File: config.mk
export PLATFORM = ihp-sg13g2
export DESIGN_NAME = sort_stream_capture
export DESIGN_NICKNAME = d
export VERILOG_FILES = /design/src/rtl/sort_pkg.sv /design/src/rtl/sort_frame_buf.sv /design/src/rtl/sort_stream_capture.sv
export SDC_FILE = /design/constraint.sdc
export NUM_CORES = 1
export LEC_CHECK = 0
export ABC_AREA = 1
export BUFFER_PORTS_ARGS = -buffer_cell sg13g2_buf_2
export CAP_MARGIN = 40
export CORE_MARGIN = 20
export CORE_UTILIZATION = 44
export DETAILED_ROUTE_END_ITERATION = 8
export GPL_ROUTABILITY_DRIVEN = 0
export MAX_ROUTING_LAYER = Metal4
export PLACE_DENSITY = 0.7
export SYNTH_ARGS = -nofsm -noshare
export SYNTH_HDL_FRONTEND = slang
export SYNTH_SLANG_ARGS = --single-unit
File: constraint.sdc
create_clock -name clk -period 1.8 [get_ports clk]
set_input_delay 0.18 -clock clk [delete_from_list [all_inputs] [get_ports clk]]
set_output_delay 0.18 -clock clk [all_outputs]
set_load 0.02 [all_outputs]
File: src/rtl/sort_pkg.sv
// sort_pkg: frame geometry, element types and capture states shared with the sorter
package sort_pkg;
  localparam int SIZE = 15;
  localparam int DATA_W = 8;
  localparam int ROW_W = 4;
  typedef logic [DATA_W-1:0] data_t;
  typedef logic [ROW_W-1:0] row_t;
  typedef enum logic {SYNC, CAPTURE} state_t;
endpackage

File: src/rtl/sort_frame_buf.sv
// sort_frame_buf: shadow frame store with whole-frame commit and zero-padded read port
module sort_frame_buf import sort_pkg::*; (
  input  logic              clk,
  input  logic              rst,
  input  logic              wr_en,
  input  logic              commit,
  input  logic [ROW_W-1:0]  wr_addr,
  input  logic [DATA_W-1:0] wr_data,
  input  logic [ROW_W-1:0]  rd_addr,
  output logic [DATA_W-1:0] rd_data
);
  data_t shadow [SIZE];
  data_t committed [SIZE];
  // the beat completing the frame is forwarded straight into the committed copy
  always_ff @(posedge clk)
    for (int i = 0; i < SIZE; i++)
      if (rst) begin
        shadow[i] <= '0;
        committed[i] <= '0;
      end else begin
        if (wr_en && wr_addr == ROW_W'(i)) shadow[i] <= wr_data;
        if (commit) committed[i] <= (wr_en && wr_addr == ROW_W'(i)) ? wr_data : shadow[i];
      end
  assign rd_data = (rd_addr < ROW_W'(SIZE)) ? committed[rd_addr] : '0;
endmodule

File: src/rtl/sort_stream_capture.sv
// sort_stream_capture: frame-locked capture and self-check of the row stream (checksum enabled by STREAM_CHECKSUM_EN)
module sort_stream_capture import sort_pkg::*; #(
  parameter int CNT_W = 16
) (
  input  logic              clk,
  input  logic              rst,
  input  logic              in_valid,
  input  logic [DATA_W-1:0] in_data,
  input  logic [ROW_W-1:0]  in_row,
  input  logic [ROW_W-1:0]  rd_addr,
  output logic [DATA_W-1:0] rd_data,
  output logic              frame_done,
  output logic              frame_sorted,
  output logic [DATA_W-1:0] min_val,
  output logic [DATA_W-1:0] max_val,
  output logic [CNT_W-1:0]  frame_cnt,
  output logic              seq_err,
  output logic [DATA_W-1:0] checksum
);
  state_t state;
  row_t exp_row;
  logic [DATA_W-1:0] run_min, run_max, prev, nxt_min, nxt_max;
  logic order_bad, nxt_bad, seed, hit, bad, last;
  // a row-0 beat always (re)starts a frame, whether expected, a resync or a restart after error
  always_comb begin
    seed = in_valid && in_row == '0;
    hit = in_valid && state == CAPTURE && in_row == exp_row && in_row != '0;
    bad = in_valid && state == CAPTURE && in_row != exp_row;
    last = hit && in_row == ROW_W'(SIZE - 1);
    nxt_min = (in_data < run_min) ? in_data : run_min;
    nxt_max = (in_data > run_max) ? in_data : run_max;
    nxt_bad = order_bad || (in_data < prev);
  end
  always_ff @(posedge clk)
    if (rst) begin
      state <= SYNC;
      exp_row <= '0;
      run_min <= '0;
      run_max <= '0;
      prev <= '0;
      order_bad <= 1'b0;
      frame_done <= 1'b0;
      frame_sorted <= 1'b0;
      min_val <= '0;
      max_val <= '0;
      frame_cnt <= '0;
      seq_err <= 1'b0;
    end else begin
      frame_done <= last;
      seq_err <= bad;
      if (seed) begin
        state <= CAPTURE;
        exp_row <= ROW_W'(1);
        run_min <= in_data;
        run_max <= in_data;
        prev <= in_data;
        order_bad <= 1'b0;
      end else if (hit) begin
        exp_row <= last ? '0 : exp_row + 1'b1;
        run_min <= nxt_min;
        run_max <= nxt_max;
        prev <= in_data;
        order_bad <= nxt_bad;
      end else if (bad) begin
        state <= SYNC;
        exp_row <= '0;
      end
      if (last) begin
        frame_sorted <= !nxt_bad;
        min_val <= nxt_min;
        max_val <= nxt_max;
        frame_cnt <= frame_cnt + 1'b1;
      end
    end
`ifdef STREAM_CHECKSUM_EN
  logic [DATA_W-1:0] sum;
  always_ff @(posedge clk)
    if (rst) begin
      sum <= '0;
      checksum <= '0;
    end else begin
      sum <= seed ? in_data : hit ? sum + in_data : bad ? '0 : sum;
      if (last) checksum <= sum + in_data;
    end
`else
  assign checksum = '0;
`endif
  sort_frame_buf u_buf (
    .clk(clk),
    .rst(rst),
    .wr_en(seed || hit),
    .commit(last),
    .wr_addr(in_row),
    .wr_data(in_data),
    .rd_addr(rd_addr),
    .rd_data(rd_data)
  );
endmodule

; After elaboration in Yosys (flattened, before gate mapping)
; Memories as Yosys holds them, arrays and structs flattened.
; Index checks and enable logic that the tools add are counted.
[op_classes]
n_addsub = 2
order_cmp = 4
eq_ne = 17
mux = 111
bitwise_logic = 30
reduce_logical = 32
[ops]
columns = operator, count
row1 = two-way mux 8 bit, 54
row2 = two-way mux 1 bit, 54
row3 = bitwise OR 1 bit, 30
row4 = == test 4 bit (second input constant), 7
row5 = logical AND 1 bit, 21
row6 = adder 16 x 1 -> 16 bit (second input constant), 1
row7 = == test 4 x 3 -> 1 bit (second input constant), 4
row8 = < comparator 8 bit, 2
row9 = two-way mux 4 bit, 3
row10 = == test 4 x 2 -> 1 bit (second input constant), 2
row11 = > comparator 8 bit, 1
row12 = nonzero test 2 bit, 3
row13 = adder 4 x 1 -> 4 bit (second input constant), 1
row14 = == test 4 x 1 -> 1 bit (second input constant), 1
row15 = == test 4 bit, 1
row16 = zero test 4 bit, 1
row17 = < comparator 4 bit (second input constant), 1
row18 = inequality test 4 bit, 1
row19 = nonzero test 4 bit, 1
row20 = nonzero test 3 bit, 1
row21 = logical OR 1 bit, 2
row22 = inequality test 2 bit (second input constant), 1
row23 = AND reduction 2 bit, 1
row24 = OR reduction 2 bit, 1
row25 = zero test 1 bit, 1
[word_totals]
regBits = 65
ramBits = 240
in_bits = 19
word_cells = 211
n_memories = 2
[memory_table]
columns = memory, words, word_bits, rd, rd_clocked_by_memory_dff, wr, line_no
row1 = u_buf.committed, 15, 8, 1, 0, 15, sort_frame_buf.sv:13  ; data_t committed [SIZE];
row2 = u_buf.shadow, 15, 8, 15, 0, 15, sort_frame_buf.sv:12  ; data_t shadow [SIZE];

; Longest topological paths before layout
; Gate-level depths: netlist (run 1).
[depth]
ltp_word = 9
ltp_mapped = 15
mapped_depth_nobuf = 15

; Hierarchy
; Synthesis (run 1) repeated with hierarchy kept, for this count alone.
[hier_totals]
hier_cells = 1787
hier_area_um2 = 27046.8
[by_module_without_submodules]
columns = mod, instances, cells_per_inst, area_each_um2, seq_area_each_um2
row1 = sort_frame_buf, 1, 1340, 20686.0, 11757.3
row2 = sort_stream_capture, 1, 447, 6360.9, 3184.3

; Least setup slack after synthesis (run 1)
; No wires, ideal clock.
[synth_timing]
path_kind = register -> register
from = reg frame_cnt[1]
to = reg frame_cnt[15]
t_arrival_ns = 1.250
t_required_ns = 1.680
slack_ns = 0.431
stages_incl_launch_ff = 12
n_path_buf = 0
period_less_slack_ns = 1.369
cell_sequence = dfrbpq_1 > nand2_2 > nor2_1 > nand2_2 > nor3_2 > nand3_1 > nor3_1 > nand3_1 > nor3_2 > nand3_1 > nand2b_2 > nor2b_2
[synth_via]
elab_chain_len = 1
[synth_rtl]
columns = item, line_no
row1 = "start, declared", sort_stream_capture.sv:16  ; output logic [CNT_W-1:0] frame_cnt,
row2 = "start signal, assigned", sort_stream_capture.sv:72  ; frame_cnt <= frame_cnt + 1'b1;
row3 = adder 16 x 1 -> 16 bit, sort_stream_capture.sv:72
; Every way passes these cells.
; A chain may end at the register's enable or synchronous reset.

==> results of run 1 <==
-- state kept, by name, summed over array words and instances (netlist names) --
signal and cells:
max_val 8, order_bad 1, state 1, exp_row 4, u_buf.shadow 112, frame_cnt 16, prev 8, run_max 8
seq_err 1, u_buf.committed 120, run_min 8, frame_sorted 1, min_val 8, frame_done 1
-- critical path, stage by stage (launching register included) --
cell and delay [ns]:
dfrbpq_2 0.20, xnor2_1 0.11, nand2_2 0.08, nor3_2 0.15, nand2_2 0.16, nor3_2 0.12, buf_2 0.15, nand2_2 0.16
buf_1 0.17, nor2_1 0.07, a21oi_1 0.06, o21ai_1 0.11
-- report_power, final --
group / switching, mW / internal [mW] / total, mW
registers: 0.00535 / 8.96 / 8.97
clock network: 1.93 / 3.67 / 5.60
logic: 0.396 / 0.113 / 0.509
-- final timing paths --
path,from,end,slack (ns),cells past startpoint
worst max-delay path,exp_row[0]$_SDFFE_PP0P_,u_buf.committed[13][6]$_SDFFCE_PN0P_,0.11,11
worst min-delay path,in_data[7],run_max[7]$_SDFFE_PP0P_,0.16,3
worst max register to register,exp_row[0]$_SDFFE_PP0P_,u_buf.committed[13][6]$_SDFFCE_PN0P_,0.11,11
worst min register to register,u_buf.committed[1][3]$_SDFFCE_PN0P_,u_buf.committed[1][3]$_SDFFCE_PN0P_,0.29,2
-- timing repair --
| item | CTS | global route |
|---|---|---|
| endpoints found under the hold margin | 0 | 0 |
| hold buffers | 0 | 0 |
| setup buffers | 0 | 11 |
| resized for setup | 0 | 5 |
| setup endpoints to repair | 0 | 12 |
-- cell families (layout without fill, tap and decap cells) --
| group | Yosys count | in the layout |
|---|---|---|
| other cells | 2 | 305 |
| simple gates | 622 | 622 |
| xor+xnor | 7 | 7 |
| buf+inv | 237 | 423 |
| mux | 6 | 6 |
| compound gates | 417 | 417 |
| flops | 297 | 297 |
-- metrics by stage --
stage | total power, mW | cells | setup TNS [ns] | utilization, %
2_1_floorplan | 9.36 | 1891 | 0 | -
3_3_place_gp | 9.53 | 2015 | 0 | 50.6
3_5_place_dp | 9.53 | 2015 | 0 | 50.6
4_1_cts | 15.1 | 2066 | 0 | 54.3
5_1_grt | 15.4 | 2077 | -0.0584 | 54.5
6_report | 15.1 | 2077 | 0 | 54.5
-- Yosys cell counts --
cell type	count	area, sq um
nand4_1	2	21.8
inv_4	2	21.8
tiehi	1	7.26
buf_2	21	191
dfrbpq_1	297	14500
nor2b_1	3	27.2
buf_4	14	203
mux2_1	6	109
xor2_1	3	43.5
nor3_1	18	163
a22oi_1	23	250
o21ai_1	220	2000
nand2_1	195	1420
inv_1	116	631
xnor2_1	4	58.1
nor3_2	6	98.0
nand2b_2	1	14.5
a21oi_2	1	14.5
nor2_1	235	1710
nor2b_2	2	25.4
nand2b_1	47	426
inv_2	1	7.26
nand2_2	15	163
a221oi_1	5	72.6
buf_1	77	559
buf_8	6	142
nand3_1	87	789
nand3b_1	1	12.7
nor2_2	10	109
tielo	1	7.26
a21o_1	2	25.4
a21oi_1	166	1510
-- metal layers --
metal / global-route usage, % / part of all wire (%)
Metal2: 21.8 / 53
Metal3: 13.8 / 43
Metal5: - / 0
Metal4: 0.0714 / 3.5
-- area by class of cell --
class                      count  area (sq um)  area share (%)
sequential                   297         14600            47.6
multi-input combinational   1052          9050            29.6
tie                          305          2210            7.23
clock buffer                  50          2070            6.77
timing repair buffer         253          2040            6.67
inverter                     119           660            2.16
clock inverter                 1          5.44          0.0178
==> impl_results.html, run 1 <==
<table>
<tr><th>Metric</th><th>Value</th></tr>
<tr><th colspan="2">Run status</th></tr>
<tr><td>Outcome</td><td>finished, final reports clean</td></tr>
<tr><th colspan="2">Power and ir drop</th></tr>
<tr><td>Total leakage power</td><td>around 1700 nW</td></tr>
<tr><td>Peak supply drop</td><td>about 13 mV</td></tr>
<tr><td>PD cells</td><td>493 nW/um^2</td></tr>
<tr><th colspan="2">Floorplanning</th></tr>
<tr><td>Io pins</td><td>70</td></tr>
<tr><td>Overall die area</td><td>78500 sq um</td></tr>
<tr><td>Core Rows</td><td>62</td></tr>
<tr><td>Core Region</td><td>56100 sq um</td></tr>
<tr><td>Height of the chip</td><td>between 200 and 300 microns</td></tr>
<tr><td>Horiz. Die Dim</td><td>280 microns</td></tr>
<tr><td>Starting utilization of the core area</td><td>45.2%</td></tr>
<tr><td>Number of well-tap cells placed</td><td>0</td></tr>
<tr><th colspan="2">Logic synthesis</th></tr>
<tr><td>Combined area of all synthesized cells</td><td>25400 sq um</td></tr>
<tr><td>Synth warn</td><td>3</td></tr>
<tr><td>Combinational family with the most area after synthesis</td><td>simple AND/OR/NAND/NOR gates</td></tr>
<tr><td>Mean cell area of the mapped netlist</td><td>between 15 and 20 sq um</td></tr>
<tr><td>Xor-xnor portion of the synthesized cell area</td><td>0.401%</td></tr>
<tr><td>Post-synthesis compound-gate area fraction</td><td>15.2%</td></tr>
<tr><td>Syn Inst Count</td><td>1588</td></tr>
<tr><td>Simple-gate share of the synthesized area</td><td>about 20%</td></tr>
<tr><td>Number of different library cells in the post-synthesis netlist</td><td>32</td></tr>
<tr><td>Sequential cell area fraction in the yosys report</td><td>57.4%</td></tr>
<tr><td>Number of flip-flops and latches in the synthesized netlist</td><td>approximately 300</td></tr>
<tr><td>Proportion of synthesized area in mux cells</td><td>0.429%</td></tr>
<tr><th colspan="2">Detailed routing</th></tr>
<tr><td>Violation count after the first detailed-routing iteration</td><td>546</td></tr>
<tr><td>Metal2 WL</td><td>28.0 mm</td></tr>
<tr><td>DR pass1 iterations</td><td>5</td></tr>
<tr><td>Drc violations</td><td>0</td></tr>
<tr><td>DR WL Metal4</td><td>1.86 mm</td></tr>
<tr><td>Metal3 routed wirelength</td><td>around 23 mm</td></tr>
<tr><td>Vias per cell</td><td>5.58</td></tr>
<tr><td>Average wire per cell in the routed design</td><td>25.4 microns</td></tr>
<tr><td>Final wirelength</td><td>52.8 mm</td></tr>
<tr><td>Number of vias in the routed layout</td><td>11600</td></tr>
<tr><td>Remaining number of nets flagged by the antenna check after routing</td><td>0</td></tr>
<tr><th colspan="2">Timing</th></tr>
<tr><td>Number of slew-limit violations in the final report</td><td>0</td></tr>
<tr><td>Ratio of final minimum period to clock period</td><td>93.9%</td></tr>
<tr><td>Count of final hold-check violations</td><td>0</td></tr>
<tr><td>Transition time at the pin with the least slew margin</td><td>0.379 ns</td></tr>
<tr><td>Rel. slew slack</td><td>84.9%</td></tr>
<tr><td>Final worst-path setup slack</td><td>about 0.11 ns</td></tr>
<tr><td>Pins over their fanout limit</td><td>0</td></tr>
<tr><td>Skew final</td><td>0.0155 ns</td></tr>
<tr><td>Timing-limited maximum frequency</td><td>0.591 GHz</td></tr>
<tr><td>Worst hold slack</td><td>0.157 ns</td></tr>
<tr><td>Minimum clock period after layout</td><td>approximately 1.7 ns</td></tr>
<tr><td>Setup-failing EPs final</td><td>0</td></tr>
<tr><th colspan="2">CTS</th></tr>
<tr><td>TritonCTS buffer count</td><td>47</td></tr>
<tr><td>Clock sinks</td><td>~300</td></tr>
<tr><td>Maximum number of buffers from clock root to sink</td><td>3</td></tr>
<tr><td>CTS H-tree lvls</td><td>3</td></tr>
<tr><td>Clock tree from TritonCTS</td><td>built</td></tr>
<tr><td>Clock root buffer</td><td>buf_8</td></tr>
<tr><td>Clock Latency Late Sink</td><td>0.31 ns</td></tr>
<tr><td>Clock-pin slew of the registers on the worst-case setup and hold paths</td><td>0.03 ns</td></tr>
<tr><th colspan="2">Place</th></tr>
<tr><td>Placement-stage cell area</td><td>28400 sq um</td></tr>
<tr><td>Number of buffers inserted by port buffering</td><td>approximately 60</td></tr>
<tr><td>Detailed-placement wirelength estimate</td><td>41.2 mm</td></tr>
<tr><td>Worst slack at placement</td><td>0.120 ns</td></tr>
<tr><th colspan="2">Final layout</th></tr>
<tr><td>Final antenna diode count</td><td>0</td></tr>
<tr><td>Share of layout cells above drive strength 1</td><td>~8.8%</td></tr>
<tr><td>Most common cell after layout, fill and taps aside</td><td>tiehi</td></tr>
<tr><td>Post-synthesis to final-layout area growth</td><td>20.6%</td></tr>
<tr><td>Finished Cell Area</td><td>~31000 sq um</td></tr>
<tr><td>Layout fillers</td><td>3119</td></tr>
<tr><td>Net count of the finished layout</td><td>2094</td></tr>
<tr><td>Commonest non-fill, non-tap cells in the layout</td><td>297 x tiehi, 295 x dfrbpq_1, 235 x nor2_1</td></tr>
<tr><th colspan="2">GRT</th></tr>
<tr><td>Maximum number of pins on one net before global-route repair</td><td>9</td></tr>
<tr><td>Antenna violations before repair</td><td>0</td></tr>
<tr><td>Aggregate global routing overflow</td><td>0</td></tr>
<tr><td>Total routing usage reported by global routing</td><td>around 12%</td></tr>
<tr><td>Wire length of the first global-routing pass</td><td>80.4 mm</td></tr>
<tr><td>Vias in the first global route</td><td>11700</td></tr>
<tr><th colspan="2">Critical path</th></tr>
<tr><td>Critical path start-end classification</td><td>register to register</td></tr>
<tr><td>Worst Path Max Fanout</td><td>6</td></tr>
<tr><td>Category of the worst setup path launch point</td><td>register</td></tr>
<tr><td>CP required</td><td>1.97 ns</td></tr>
<tr><td>Data arrival time of the worst path</td><td>1.86 ns</td></tr>
<tr><td>Nature of the critical path endpoint</td><td>register</td></tr>
<tr><th colspan="2">Hold path</th></tr>
<tr><td>Worst hold-check path type</td><td>primary input to register</td></tr>
<tr><th colspan="2">Flow run</th></tr>
<tr><td>Max-cap violation count</td><td>0</td></tr>
</table>
Power figures use the tool's default switching activity.
==> run 2: changes to the inputs <==
Settings changed: CTS_BUF_LIST set to sg13g2_buf_4, PLACE_DENSITY 0.7 to 0.69, SYNTH_HIERARCHICAL set to 1.
==> impl_results.html, run 2 <==
<table>
<tr><th>Metric</th><th>Value</th></tr>
<tr><th colspan="2">Power and ir drop</th></tr>
<tr><td>Peak supply drop</td><td>9.96 mV (was 13.5 mV)</td></tr>
<tr><td>PD cells</td><td>403 nW/um^2 (was 493 nW/um^2)</td></tr>
<tr><td>Total leakage power</td><td>1860 nW (was 1750 nW)</td></tr>
<tr><th colspan="2">Logic synthesis</th></tr>
<tr><td>Syn Inst Count</td><td>1787 (was 1588)</td></tr>
<tr><td>Top cells by instance count after synthesis</td><td>512 x nand2_1, 305 x dfrbpq_1, 180 x o21ai_1 (was 297 x dfrbpq_1, 235 x nor2_1, 220 x o21ai_1)</td></tr>
<tr><td>Share of the synthesized area in the top cell type</td><td>55.2% (was 57.4%)</td></tr>
<tr><td>Number of flip-flops and latches in the synthesized netlist</td><td>305 (was 297)</td></tr>
<tr><td>Synth warn</td><td>5 (was 3)</td></tr>
<tr><td>Combined area of all synthesized cells</td><td>27000 sq um (was 25400 sq um)</td></tr>
<tr><td>Mean cell area of the mapped netlist</td><td>15.1 sq um (was 16.0 sq um)</td></tr>
<tr><td>Number of different library cells in the post-synthesis netlist</td><td>31 (was 32)</td></tr>
<tr><td>Main flop type after synthesis</td><td>dfrbpq_1 (unchanged)</td></tr>
<tr><td>Most used standard cell by instance count after synthesis</td><td>nand2_1 (was dfrbpq_1)</td></tr>
<tr><td>Sequential cell area fraction in the yosys report</td><td>55.2% (was 57.4%)</td></tr>
<tr><td>Synth top area cells</td><td>dfrbpq_1 55%, nand2_1 14%, o21ai_1 6.0% (was dfrbpq_1 57%, o21ai_1 7.9%, nor2_1 6.7%)</td></tr>
<tr><td>Most area-hungry cell type in the Yosys netlist</td><td>dfrbpq_1 (unchanged)</td></tr>
<tr><th colspan="2">Timing</th></tr>
<tr><td>Pins over their fanout limit</td><td>0 (unchanged)</td></tr>
<tr><td>Timing-limited maximum frequency</td><td>0.585 GHz (was 0.591 GHz)</td></tr>
<tr><td>Setup-failing EPs final</td><td>0 (unchanged)</td></tr>
<tr><td>Setup TNS Final</td><td>0 ns (unchanged)</td></tr>
<tr><td>Unrepaired setup endpoints after global routing</td><td>yes</td></tr>
<tr><td>Minimum clock period after layout</td><td>1.71 ns (was 1.69 ns)</td></tr>
<tr><td>Ratio of final minimum period to clock period</td><td>95.0% (was 93.9%)</td></tr>
<tr><td>Skew final</td><td>0.0290 ns (was 0.0155 ns)</td></tr>
<tr><td>Count of final hold-check violations</td><td>0 (unchanged)</td></tr>
<tr><td>Transition time at the pin with the least slew margin</td><td>0.352 ns (was 0.379 ns)</td></tr>
<tr><td>Rel. slew slack</td><td>86.0% (was 84.9%)</td></tr>
<tr><td>Number of slew-limit violations in the final report</td><td>0 (unchanged)</td></tr>
<tr><th colspan="2">CTS</th></tr>
<tr><td>Clock root buffer</td><td>buf_4 (was buf_8)</td></tr>
<tr><td>Clock sinks</td><td>305 (was 297)</td></tr>
<tr><td>Clock tree from TritonCTS</td><td>built (unchanged)</td></tr>
<tr><td>Maximum number of buffers from clock root to sink</td><td>3 (unchanged)</td></tr>
<tr><td>Clock Latency Late Sink</td><td>0.41 ns (was 0.31 ns)</td></tr>
<tr><td>Clock-pin slew of the registers on the worst-case setup and hold paths</td><td>0.05 ns (was 0.03 ns)</td></tr>
<tr><td>CTS H-tree lvls</td><td>3 (unchanged)</td></tr>
<tr><td>TritonCTS buffer count</td><td>65 (was 47)</td></tr>
<tr><th colspan="2">Floorplanning</th></tr>
<tr><td>Starting utilization of the core area</td><td>45.1% (was 45.2%)</td></tr>
<tr><td>Horiz. Die Dim</td><td>288 microns (was 280 microns)</td></tr>
<tr><td>Io pins</td><td>70 (unchanged)</td></tr>
<tr><td>Height of the chip</td><td>288 microns (was 280 microns)</td></tr>
<tr><td>Number of well-tap cells placed</td><td>0 (unchanged)</td></tr>
<tr><td>Core Region</td><td>59900 sq um (was 56100 sq um)</td></tr>
<tr><td>Overall die area</td><td>82900 sq um (was 78500 sq um)</td></tr>
<tr><td>Core Rows</td><td>64 (was 62)</td></tr>
<tr><th colspan="2">Detailed routing</th></tr>
<tr><td>Average wire per cell in the routed design</td><td>23.4 microns (was 25.4 microns)</td></tr>
<tr><td>Metal3 routed wirelength</td><td>25.1 mm (was 22.9 mm)</td></tr>
<tr><td>Remaining number of nets flagged by the antenna check after routing</td><td>0 (unchanged)</td></tr>
<tr><td>DR pass1 iterations</td><td>4 (was 5)</td></tr>
<tr><td>Metal2 WL</td><td>28.2 mm (was 28.0 mm)</td></tr>
<tr><td>Vias per cell</td><td>5.33 (was 5.58)</td></tr>
<tr><td>Final wirelength</td><td>55.0 mm (was 52.8 mm)</td></tr>
<tr><td>Drc violations</td><td>0 (unchanged)</td></tr>
<tr><td>DR WL Metal4</td><td>1.77 mm (was 1.86 mm)</td></tr>
<tr><td>Number of vias in the routed layout</td><td>12500 (was 11600)</td></tr>
<tr><td>Violation count after the first detailed-routing iteration</td><td>500 (was 546)</td></tr>
<tr><th colspan="2">Final layout</th></tr>
<tr><td>Commonest non-fill, non-tap cells in the layout</td><td>511 x nand2_1, 305 x dfrbpq_1, 305 x tiehi (was 297 x tiehi, 295 x dfrbpq_1, 235 x nor2_1)</td></tr>
<tr><td>Share of layout cells above drive strength 1</td><td>10.3% (was 8.81%)</td></tr>
<tr><td>Top Registers</td><td>u_buf/committed: 120 flops, u_buf/shadow: 120 flops, frame_cnt: 16 flops (was u_buf.committed: 120 flops, u_buf.shadow: 112 flops, frame_cnt: 16 flops)</td></tr>
<tr><td>Utilization after layout</td><td>53.0% (was 54.5%)</td></tr>
<tr><td>Most common cell after layout, fill and taps aside</td><td>nand2_1 (was tiehi)</td></tr>
<tr><td>Net count of the finished layout</td><td>2339 (was 2094)</td></tr>
<tr><td>Final antenna diode count</td><td>0 (unchanged)</td></tr>
<tr><td>Layout fillers</td><td>3506 (was 3119)</td></tr>
<tr><td>Post-synthesis to final-layout area growth</td><td>17.5% (was 20.6%)</td></tr>
<tr><th colspan="2">Hold path</th></tr>
<tr><td>Worst Hold End</td><td>seq_err$_SDFF_PP0_ (was run_max[7]$_SDFFE_PP0P_)</td></tr>
<tr><td>Launch instance of the worst min-delay path</td><td>in_valid (was in_data[7])</td></tr>
<tr><td>Worst hold-check path type</td><td>primary input to register (unchanged)</td></tr>
<tr><td>Cell count of the worst hold path</td><td>5 (was 3)</td></tr>
<tr><th colspan="2">Critical path</th></tr>
<tr><td>Nature of the critical path endpoint</td><td>register (unchanged)</td></tr>
<tr><td>Slack of the worst reg-to-reg path</td><td>0.09 ns (was 0.11 ns)</td></tr>
<tr><td>Worst Path Max Fanout</td><td>8 (was 6)</td></tr>
<tr><td>CP required</td><td>2.07 ns (was 1.97 ns)</td></tr>
<tr><td>Worst r2r path cells</td><td>14 (was 11)</td></tr>
<tr><td>RR Endpoint</td><td>u_buf/shadow[10][4]$_SDFFCE_PN0P_ (was u_buf.committed[13][6]$_SDFFCE_PN0P_)</td></tr>
<tr><td>Critical path start-end classification</td><td>register to register (unchanged)</td></tr>
<tr><td>Category of the worst setup path launch point</td><td>register (unchanged)</td></tr>
<tr><td>Data arrival time of the worst path</td><td>1.98 ns (was 1.86 ns)</td></tr>
<tr><td>Launching point of the worst reg2reg path</td><td>exp_row[1]$_SDFFE_PP0P_ (was exp_row[0]$_SDFFE_PP0P_)</td></tr>
<tr><th colspan="2">Flow run</th></tr>
<tr><td>Max-cap violation count</td><td>0 (unchanged)</td></tr>
<tr><th colspan="2">GRT</th></tr>
<tr><td>Antenna violations before repair</td><td>0 (unchanged)</td></tr>
<tr><td>Wire length of the first global-routing pass</td><td>84.7 mm (was 80.4 mm)</td></tr>
<tr><td>Maximum number of pins on one net before global-route repair</td><td>9 (unchanged)</td></tr>
<tr><td>Aggregate global routing overflow</td><td>0 (unchanged)</td></tr>
<tr><td>Total routing usage reported by global routing</td><td>11.9% (was 12.1%)</td></tr>
<tr><td>Vias in the first global route</td><td>13000 (was 11700)</td></tr>
<tr><th colspan="2">Place</th></tr>
<tr><td>Number of buffers inserted by port buffering</td><td>61 (unchanged)</td></tr>
<tr><td>Detailed-placement wirelength estimate</td><td>42.3 mm (was 41.2 mm)</td></tr>
<tr><th colspan="2">Run status</th></tr>
<tr><td>Outcome</td><td>finished, final reports clean (unchanged)</td></tr>
</table>
==> run 2: cell count changes in the layout (fill, tap and decap cells not counted), moves of 16 or more <==
cell | before | now
a21oi_1 | 166 | 104
buf_1 | 161 | 136
buf_16 | 41 | 0
buf_2 | 87 | 106
buf_4 | 4 | 79
nand2_1 | 195 | 511
nand2b_1 | 47 | 63
nor2_1 | 235 | 135
nor2b_1 | 3 | 93
o21ai_1 | 220 | 180
==> run 2: cell families (layout without fill, tap and decap cells) <==
family	count (synthesis)	count (layout)	synth area share [%]
AND/OR/NAND/NOR	957	957	28.1
buffers and inverters	215	469	5.94
other	3	313	0.0805
AO/OA/AOI/OAI	297	297	10.1
flip-flops	305	305	55.2
XOR/XNOR	10	10	0.537
==> run 2: stage by stage <==
stage                     power (mW)  cells  area [sq um]  hold WS (ns)  setup slack (ns)
final                           12.8   2351         31800        0.0897            0.0908
after global routing            13.2   2351         31800        0.0638           -0.0272
after CTS                       12.8   2340         31600        0.0711            0.0291
after detailed placement        9.81   2240         30400         0.282           -0.0885
after global placement          9.81   2240         30400         0.276            0.0198
after floorplan                 9.60   2097         29300         0.266             0.153
==> run 2: worst max-delay path, stage by stage (launching register included) <==
cell,delay [ns]
dfrbpq_1,0.21
xnor2_1,0.12
nand2_2,0.08
nor3_2,0.13
nand2_2,0.07
inv_1,0.04
nor2_1,0.05
inv_2,0.08
inv_8,0.04
nor3_2,0.11
buf_8,0.12
nand2_2,0.11
buf_4,0.13
o21ai_1,0.14
nor2b_1,0.14
==> run 2: where the power goes <==
part	switching (mW)	total, mW	internal [mW]
sequential	0.00455	9.15	9.15
clock	1.70	3.10	1.39
combinational	0.418	0.551	0.133
==> run 2: layout make-up <==
cell class / count / area, sq um / share of cell area, %
clock inverters: 33 / 201 / 0.634
repair buffers: 263 / 2310 / 7.27
flip-flops and latches: 305 / 14900 / 47.0
inverters: 108 / 617 / 1.94
clock buffers: 65 / 943 / 2.97
tie cells: 313 / 2270 / 7.15
multi-input cells: 1264 / 10500 / 33.0
==> run 2: layer usage <==
metal   vias up  part of all wire [%]  track usage (%)
Metal1     6728                     -                -
Metal2     5548                    51             20.4
Metal3      256                    46             14.5
Metal4        0                   3.2            0.250
Metal5        -                     0                -
==> run 2: timing repair <==
action                                  4_1_cts  5_1_grt
hold buffers                                  1        0
gates resized for setup                       3       20
endpoints found under the hold margin         3        0
pin swaps                                     2        6
endpoints found under the setup margin       32      199
setup buffers                                 1       11
==> run 2: how the worst max path moves through the flow <==
stage	endpoint	cells past startpoint	start	slack, ns
4_1_cts	u_buf/committed[12][2]$_SDFFCE_PN0P_	14	exp_row[0]$_SDFFE_PP0P_	0.03
3_5_place_dp	u_buf/shadow[13][4]$_SDFFCE_PN0P_	16	in_row[0]	-0.09
6_report	u_buf/shadow[10][4]$_SDFFCE_PN0P_	14	exp_row[1]$_SDFFE_PP0P_	0.09
5_1_grt	u_buf/committed[13][4]$_SDFFCE_PN0P_	16	exp_row[0]$_SDFFE_PP0P_	-0.03
2_1_floorplan	u_buf/committed[2][0]$_SDFFCE_PN0P_	13	exp_row[0]$_SDFFE_PP0P_	0.15
3_3_place_gp	u_buf/shadow[13][3]$_SDFFCE_PN0P_	16	in_row[1]	0.02
==> run 3: changes to the inputs <==
Settings changed: ABC_AREA 1 to not set, CAP_MARGIN 40 to not set.
==> impl_results.html, run 3 <==
<table>
<tr><th>Metric</th><th>Value</th></tr>
<tr><th colspan="2">GRT</th></tr>
<tr><td>Antenna violations before repair</td><td>0 (unchanged)</td></tr>
<tr><td>Aggregate global routing overflow</td><td>0 (unchanged)</td></tr>
<tr><td>Maximum number of pins on one net before global-route repair</td><td>9 (unchanged)</td></tr>
<tr><td>Wire length of the first global-routing pass</td><td>84.9 mm (was 84.7 mm)</td></tr>
<tr><td>Vias in the first global route</td><td>12500 (was 13000)</td></tr>
<tr><td>Total routing usage reported by global routing</td><td>11.6% (was 11.9%)</td></tr>
<tr><th colspan="2">Final layout</th></tr>
<tr><td>Utilization after layout</td><td>52.2% (was 53.0%)</td></tr>
<tr><td>Net count of the finished layout</td><td>2068 (was 2339)</td></tr>
<tr><td>Commonest non-fill, non-tap cells in the layout</td><td>305 x dfrbpq_1, 305 x tiehi, 164 x nor2_1 (was 511 x nand2_1, 305 x dfrbpq_1, 305 x tiehi)</td></tr>
<tr><td>Area of all sequential standard cells</td><td>14900 sq um (unchanged)</td></tr>
<tr><td>Layout fillers</td><td>3483 (was 3506)</td></tr>
<tr><td>Post-synthesis to final-layout area growth</td><td>15.6% (was 17.5%)</td></tr>
<tr><td>Area used by multi-input combinational logic</td><td>10900 sq um (was 10500 sq um)</td></tr>
<tr><td>Final antenna diode count</td><td>0 (unchanged)</td></tr>
<tr><td>Top Registers</td><td>u_buf/committed: 120 flops, u_buf/shadow: 120 flops, frame_cnt: 16 flops (unchanged)</td></tr>
<tr><td>Share of layout cells above drive strength 1</td><td>15.8% (was 10.3%)</td></tr>
<tr><th colspan="2">CTS</th></tr>
<tr><td>Clock-pin slew of the registers on the worst-case setup and hold paths</td><td>0.04 ns (was 0.05 ns)</td></tr>
<tr><td>Buffer count from post-CTS setup fixing</td><td>0 (was 1)</td></tr>
<tr><td>Clock root buffer</td><td>buf_4 (unchanged)</td></tr>
<tr><td>Clock Latency Late Sink</td><td>0.41 ns (about the same)</td></tr>
<tr><td>Clock tree from TritonCTS</td><td>built (unchanged)</td></tr>
<tr><td>CTS H-tree lvls</td><td>3 (unchanged)</td></tr>
<tr><td>Maximum number of buffers from clock root to sink</td><td>3 (unchanged)</td></tr>
<tr><td>TritonCTS buffer count</td><td>64 (was 65)</td></tr>
<tr><td>Clock sinks</td><td>305 (unchanged)</td></tr>
<tr><th colspan="2">Place</th></tr>
<tr><td>Number of buffers inserted by port buffering</td><td>61 (unchanged)</td></tr>
<tr><td>Detailed-placement wirelength estimate</td><td>42.0 mm (was 42.3 mm)</td></tr>
<tr><th colspan="2">Detailed routing</th></tr>
<tr><td>Number of vias in the routed layout</td><td>12000 (was 12500)</td></tr>
<tr><td>Drc violations</td><td>0 (unchanged)</td></tr>
<tr><td>Violation count after the first detailed-routing iteration</td><td>550 (was 500)</td></tr>
<tr><td>Vias per cell</td><td>5.77 (was 5.33)</td></tr>
<tr><td>Final wirelength</td><td>54.6 mm (was 55.0 mm)</td></tr>
<tr><td>Average wire per cell in the routed design</td><td>26.2 microns (was 23.4 microns)</td></tr>
<tr><td>Remaining number of nets flagged by the antenna check after routing</td><td>0 (unchanged)</td></tr>
<tr><td>DR pass1 iterations</td><td>4 (unchanged)</td></tr>
<tr><th colspan="2">Hold path</th></tr>
<tr><td>Worst hold-check path type</td><td>primary input to register (unchanged)</td></tr>
<tr><th colspan="2">Logic synthesis</th></tr>
<tr><td>Number of different library cells in the post-synthesis netlist</td><td>37 (was 31)</td></tr>
<tr><td>Synth warn</td><td>5 (unchanged)</td></tr>
<tr><td>Main flop type after synthesis</td><td>dfrbpq_1 (unchanged)</td></tr>
<tr><td>Number of flip-flops and latches in the synthesized netlist</td><td>305 (unchanged)</td></tr>
<tr><td>Syn Inst Count</td><td>1540 (was 1787)</td></tr>
<tr><td>Mean cell area of the mapped netlist</td><td>18.1 sq um (was 15.1 sq um)</td></tr>
<tr><td>Share of the synthesized area in the top cell type</td><td>53.5% (was 55.2%)</td></tr>
<tr><td>Combined area of all synthesized cells</td><td>27900 sq um (was 27000 sq um)</td></tr>
<tr><td>Synth top area cells</td><td>dfrbpq_1 54%, a21oi_1 5.0%, a21oi_2 4.7% (was dfrbpq_1 55%, nand2_1 14%, o21ai_1 6.0%)</td></tr>
<tr><td>Top cells by instance count after synthesis</td><td>305 x dfrbpq_1, 164 x nor2_1, 155 x a21oi_1 (was 512 x nand2_1, 305 x dfrbpq_1, 180 x o21ai_1)</td></tr>
<tr><td>Sequential cell area fraction in the yosys report</td><td>53.5% (was 55.2%)</td></tr>
<tr><td>Most used standard cell by instance count after synthesis</td><td>dfrbpq_1 (was nand2_1)</td></tr>
<tr><td>Most area-hungry cell type in the Yosys netlist</td><td>dfrbpq_1 (unchanged)</td></tr>
<tr><th colspan="2">Critical path</th></tr>
<tr><td>Worst Path Max Fanout</td><td>8 (unchanged)</td></tr>
<tr><td>Data arrival time of the worst path</td><td>1.49 ns (was 1.98 ns)</td></tr>
<tr><td>Nature of the critical path endpoint</td><td>output pin (was register)</td></tr>
<tr><td>Category of the worst setup path launch point</td><td>primary input (was register)</td></tr>
<tr><td>Critical path start-end classification</td><td>primary input to output pin (was register to register)</td></tr>
<tr><td>CP required</td><td>1.62 ns (was 2.07 ns)</td></tr>
<tr><th colspan="2">Floorplanning</th></tr>
<tr><td>Io pins</td><td>70 (unchanged)</td></tr>
<tr><td>Height of the chip</td><td>292 microns (was 288 microns)</td></tr>
<tr><td>Starting utilization of the core area</td><td>45.2% (was 45.1%)</td></tr>
<tr><td>Overall die area</td><td>85200 sq um (was 82900 sq um)</td></tr>
<tr><td>Number of well-tap cells placed</td><td>0 (unchanged)</td></tr>
<tr><td>Core Rows</td><td>65 (was 64)</td></tr>
<tr><td>Core Region</td><td>61800 sq um (was 59900 sq um)</td></tr>
<tr><td>Horiz. Die Dim</td><td>292 microns (was 288 microns)</td></tr>
<tr><th colspan="2">Power and ir drop</th></tr>
<tr><td>Internal power of the cells</td><td>10.7 mW (about the same)</td></tr>
<tr><td>PD cells</td><td>396 nW/um^2 (was 403 nW/um^2)</td></tr>
<tr><td>Comb power frac</td><td>4.2% (was 4.3%)</td></tr>
<tr><td>Power spent charging and discharging nets</td><td>2.06 mW (was 2.13 mW)</td></tr>
<tr><td>Sw Ratio</td><td>16.1% (was 16.6%)</td></tr>
<tr><td>Peak supply drop</td><td>4.85 mV (was 9.96 mV)</td></tr>
<tr><td>Portion of total power attributed to the clock network</td><td>24.2% (about the same)</td></tr>
<tr><td>Total leakage power</td><td>1980 nW (was 1860 nW)</td></tr>
<tr><td>Register share of total power</td><td>71.7% (was 71.5%)</td></tr>
<tr><th colspan="2">Timing</th></tr>
<tr><td>Setup-failing EPs final</td><td>0 (unchanged)</td></tr>
<tr><td>Number of slew-limit violations in the final report</td><td>0 (unchanged)</td></tr>
<tr><td>Unrepaired setup endpoints after global routing</td><td>no (was yes)</td></tr>
<tr><td>Transition time at the pin with the least slew margin</td><td>0.368 ns (was 0.352 ns)</td></tr>
<tr><td>Pins over their fanout limit</td><td>0 (unchanged)</td></tr>
<tr><td>Ratio of final minimum period to clock period</td><td>92.6% (was 95.0%)</td></tr>
<tr><td>Count of final hold-check violations</td><td>0 (unchanged)</td></tr>
<tr><td>Minimum clock period after layout</td><td>1.67 ns (was 1.71 ns)</td></tr>
<tr><td>Skew final</td><td>0.0200 ns (was 0.0290 ns)</td></tr>
<tr><td>Timing-limited maximum frequency</td><td>0.600 GHz (was 0.585 GHz)</td></tr>
<tr><td>Rel. slew slack</td><td>85.3% (was 86.0%)</td></tr>
<tr><td>Setup TNS Final</td><td>0 ns (unchanged)</td></tr>
<tr><th colspan="2">Flow run</th></tr>
<tr><td>Max-cap violation count</td><td>0 (unchanged)</td></tr>
<tr><th colspan="2">Run status</th></tr>
<tr><td>Outcome</td><td>finished, final reports clean (unchanged)</td></tr>
</table>
run 3: cell types whose count changed after synthesis, moves of 21 or more:
cell	delta
a21oi_1	+51
a21oi_2	+90
buf_1	+23
inv_1	-30
mux2_1	+70
nand2_1	-460
nand2b_1	-40
nand3_1	-85
nor2_1	+28
nor2b_1	-80
nor3_1	+74
nor3_2	+21
o21ai_1	-36
run 3: layout make-up:
class / instances / area share [%]
sequential: 305 / 46.3
multi-input combinational: 1002 / 33.8
inverter: 76 / 1.30
clock inverter: 36 / 0.708
timing repair buffer: 287 / 7.91
tie: 313 / 7.04
clock buffer: 65 / 2.92
run 3: critical path, cell delays in order:
cell      delay [ns]
buf_2           0.13
nor2b_1         0.36
a22oi_1         0.19
nand2b_1        0.12
a221oi_1        0.31
buf_2           0.19
run 3: cell families (layout without fill, tap and decap cells):
group,Yosys count,in the layout,share of synthesized area [%]
other cells,3,313,0.0780
flops,305,305,53.5
buf+inv,230,464,7.38
xor+xnor,22,22,1.14
mux,86,86,6.73
simple gates,453,453,14.5
compound gates,441,441,16.6
run 3: what timing repair did:
item / in CTS / in global routing
endpoints found under the hold margin: 1 / 1
resized for setup: 0 / 6
setup endpoints to repair: 0 / 98
hold buffers: 1 / 1
run 3: power groups by stage:
stage / Clock [mW] / Sequential, mW / Combinational (mW)
final: 3.08 / 9.15 / 0.534
after global routing: 3.41 / 9.14 / 0.590
after CTS: 3.12 / 9.15 / 0.520
after detailed placement: 0 / 9.28 / 0.518
after global placement: 0 / 9.28 / 0.513
after floorplan: 0 / 9.28 / 0.369
run 3: path summary, 6_finish.rpt:
kind                                 from                      end  slack (ns)  cells after the start
setup / recovery               rd_addr[0]               rd_data[5]        0.13                      6
hold / removal                 in_data[7]  min_val[7]$_SDFFE_PP0P_        0.05                      3
setup reg to reg  run_min[2]$_SDFFE_PP0P_  min_val[0]$_SDFFE_PP0P_        0.14                      9
hold reg to reg   min_val[7]$_SDFFE_PP0P_  min_val[7]$_SDFFE_PP0P_        0.31                      2
run 3: metrics by stage:
step           instance area (sq um)  std cells  hold slack, ns  setup WS [ns]  total power [mW]
4_1_cts                        32200       2083          0.0168         0.0643              12.8
3_5_place_dp                   31100       1981           0.297         0.0179              9.80
6_report                       32300       2084          0.0537          0.132              12.8
3_3_place_gp                   31000       1979           0.289         0.0531              9.79
2_1_floorplan                  30200       1850           0.277         0.0510              9.64
5_1_grt                        32300       2084          0.0148        0.00201              13.1
run 3: per-layer routing:
| layer | track usage [%] | vias up | wire length (microns) |
|---|---|---|---|
| Metal1 | - | 6305 | - |
| Metal2 | 21.0 | 5455 | 28700 |
| Metal3 | 13.3 | 272 | 24100 |
| Metal4 | 0.0202 | 0 | 1780 |
| Metal5 | - | - | 0 |
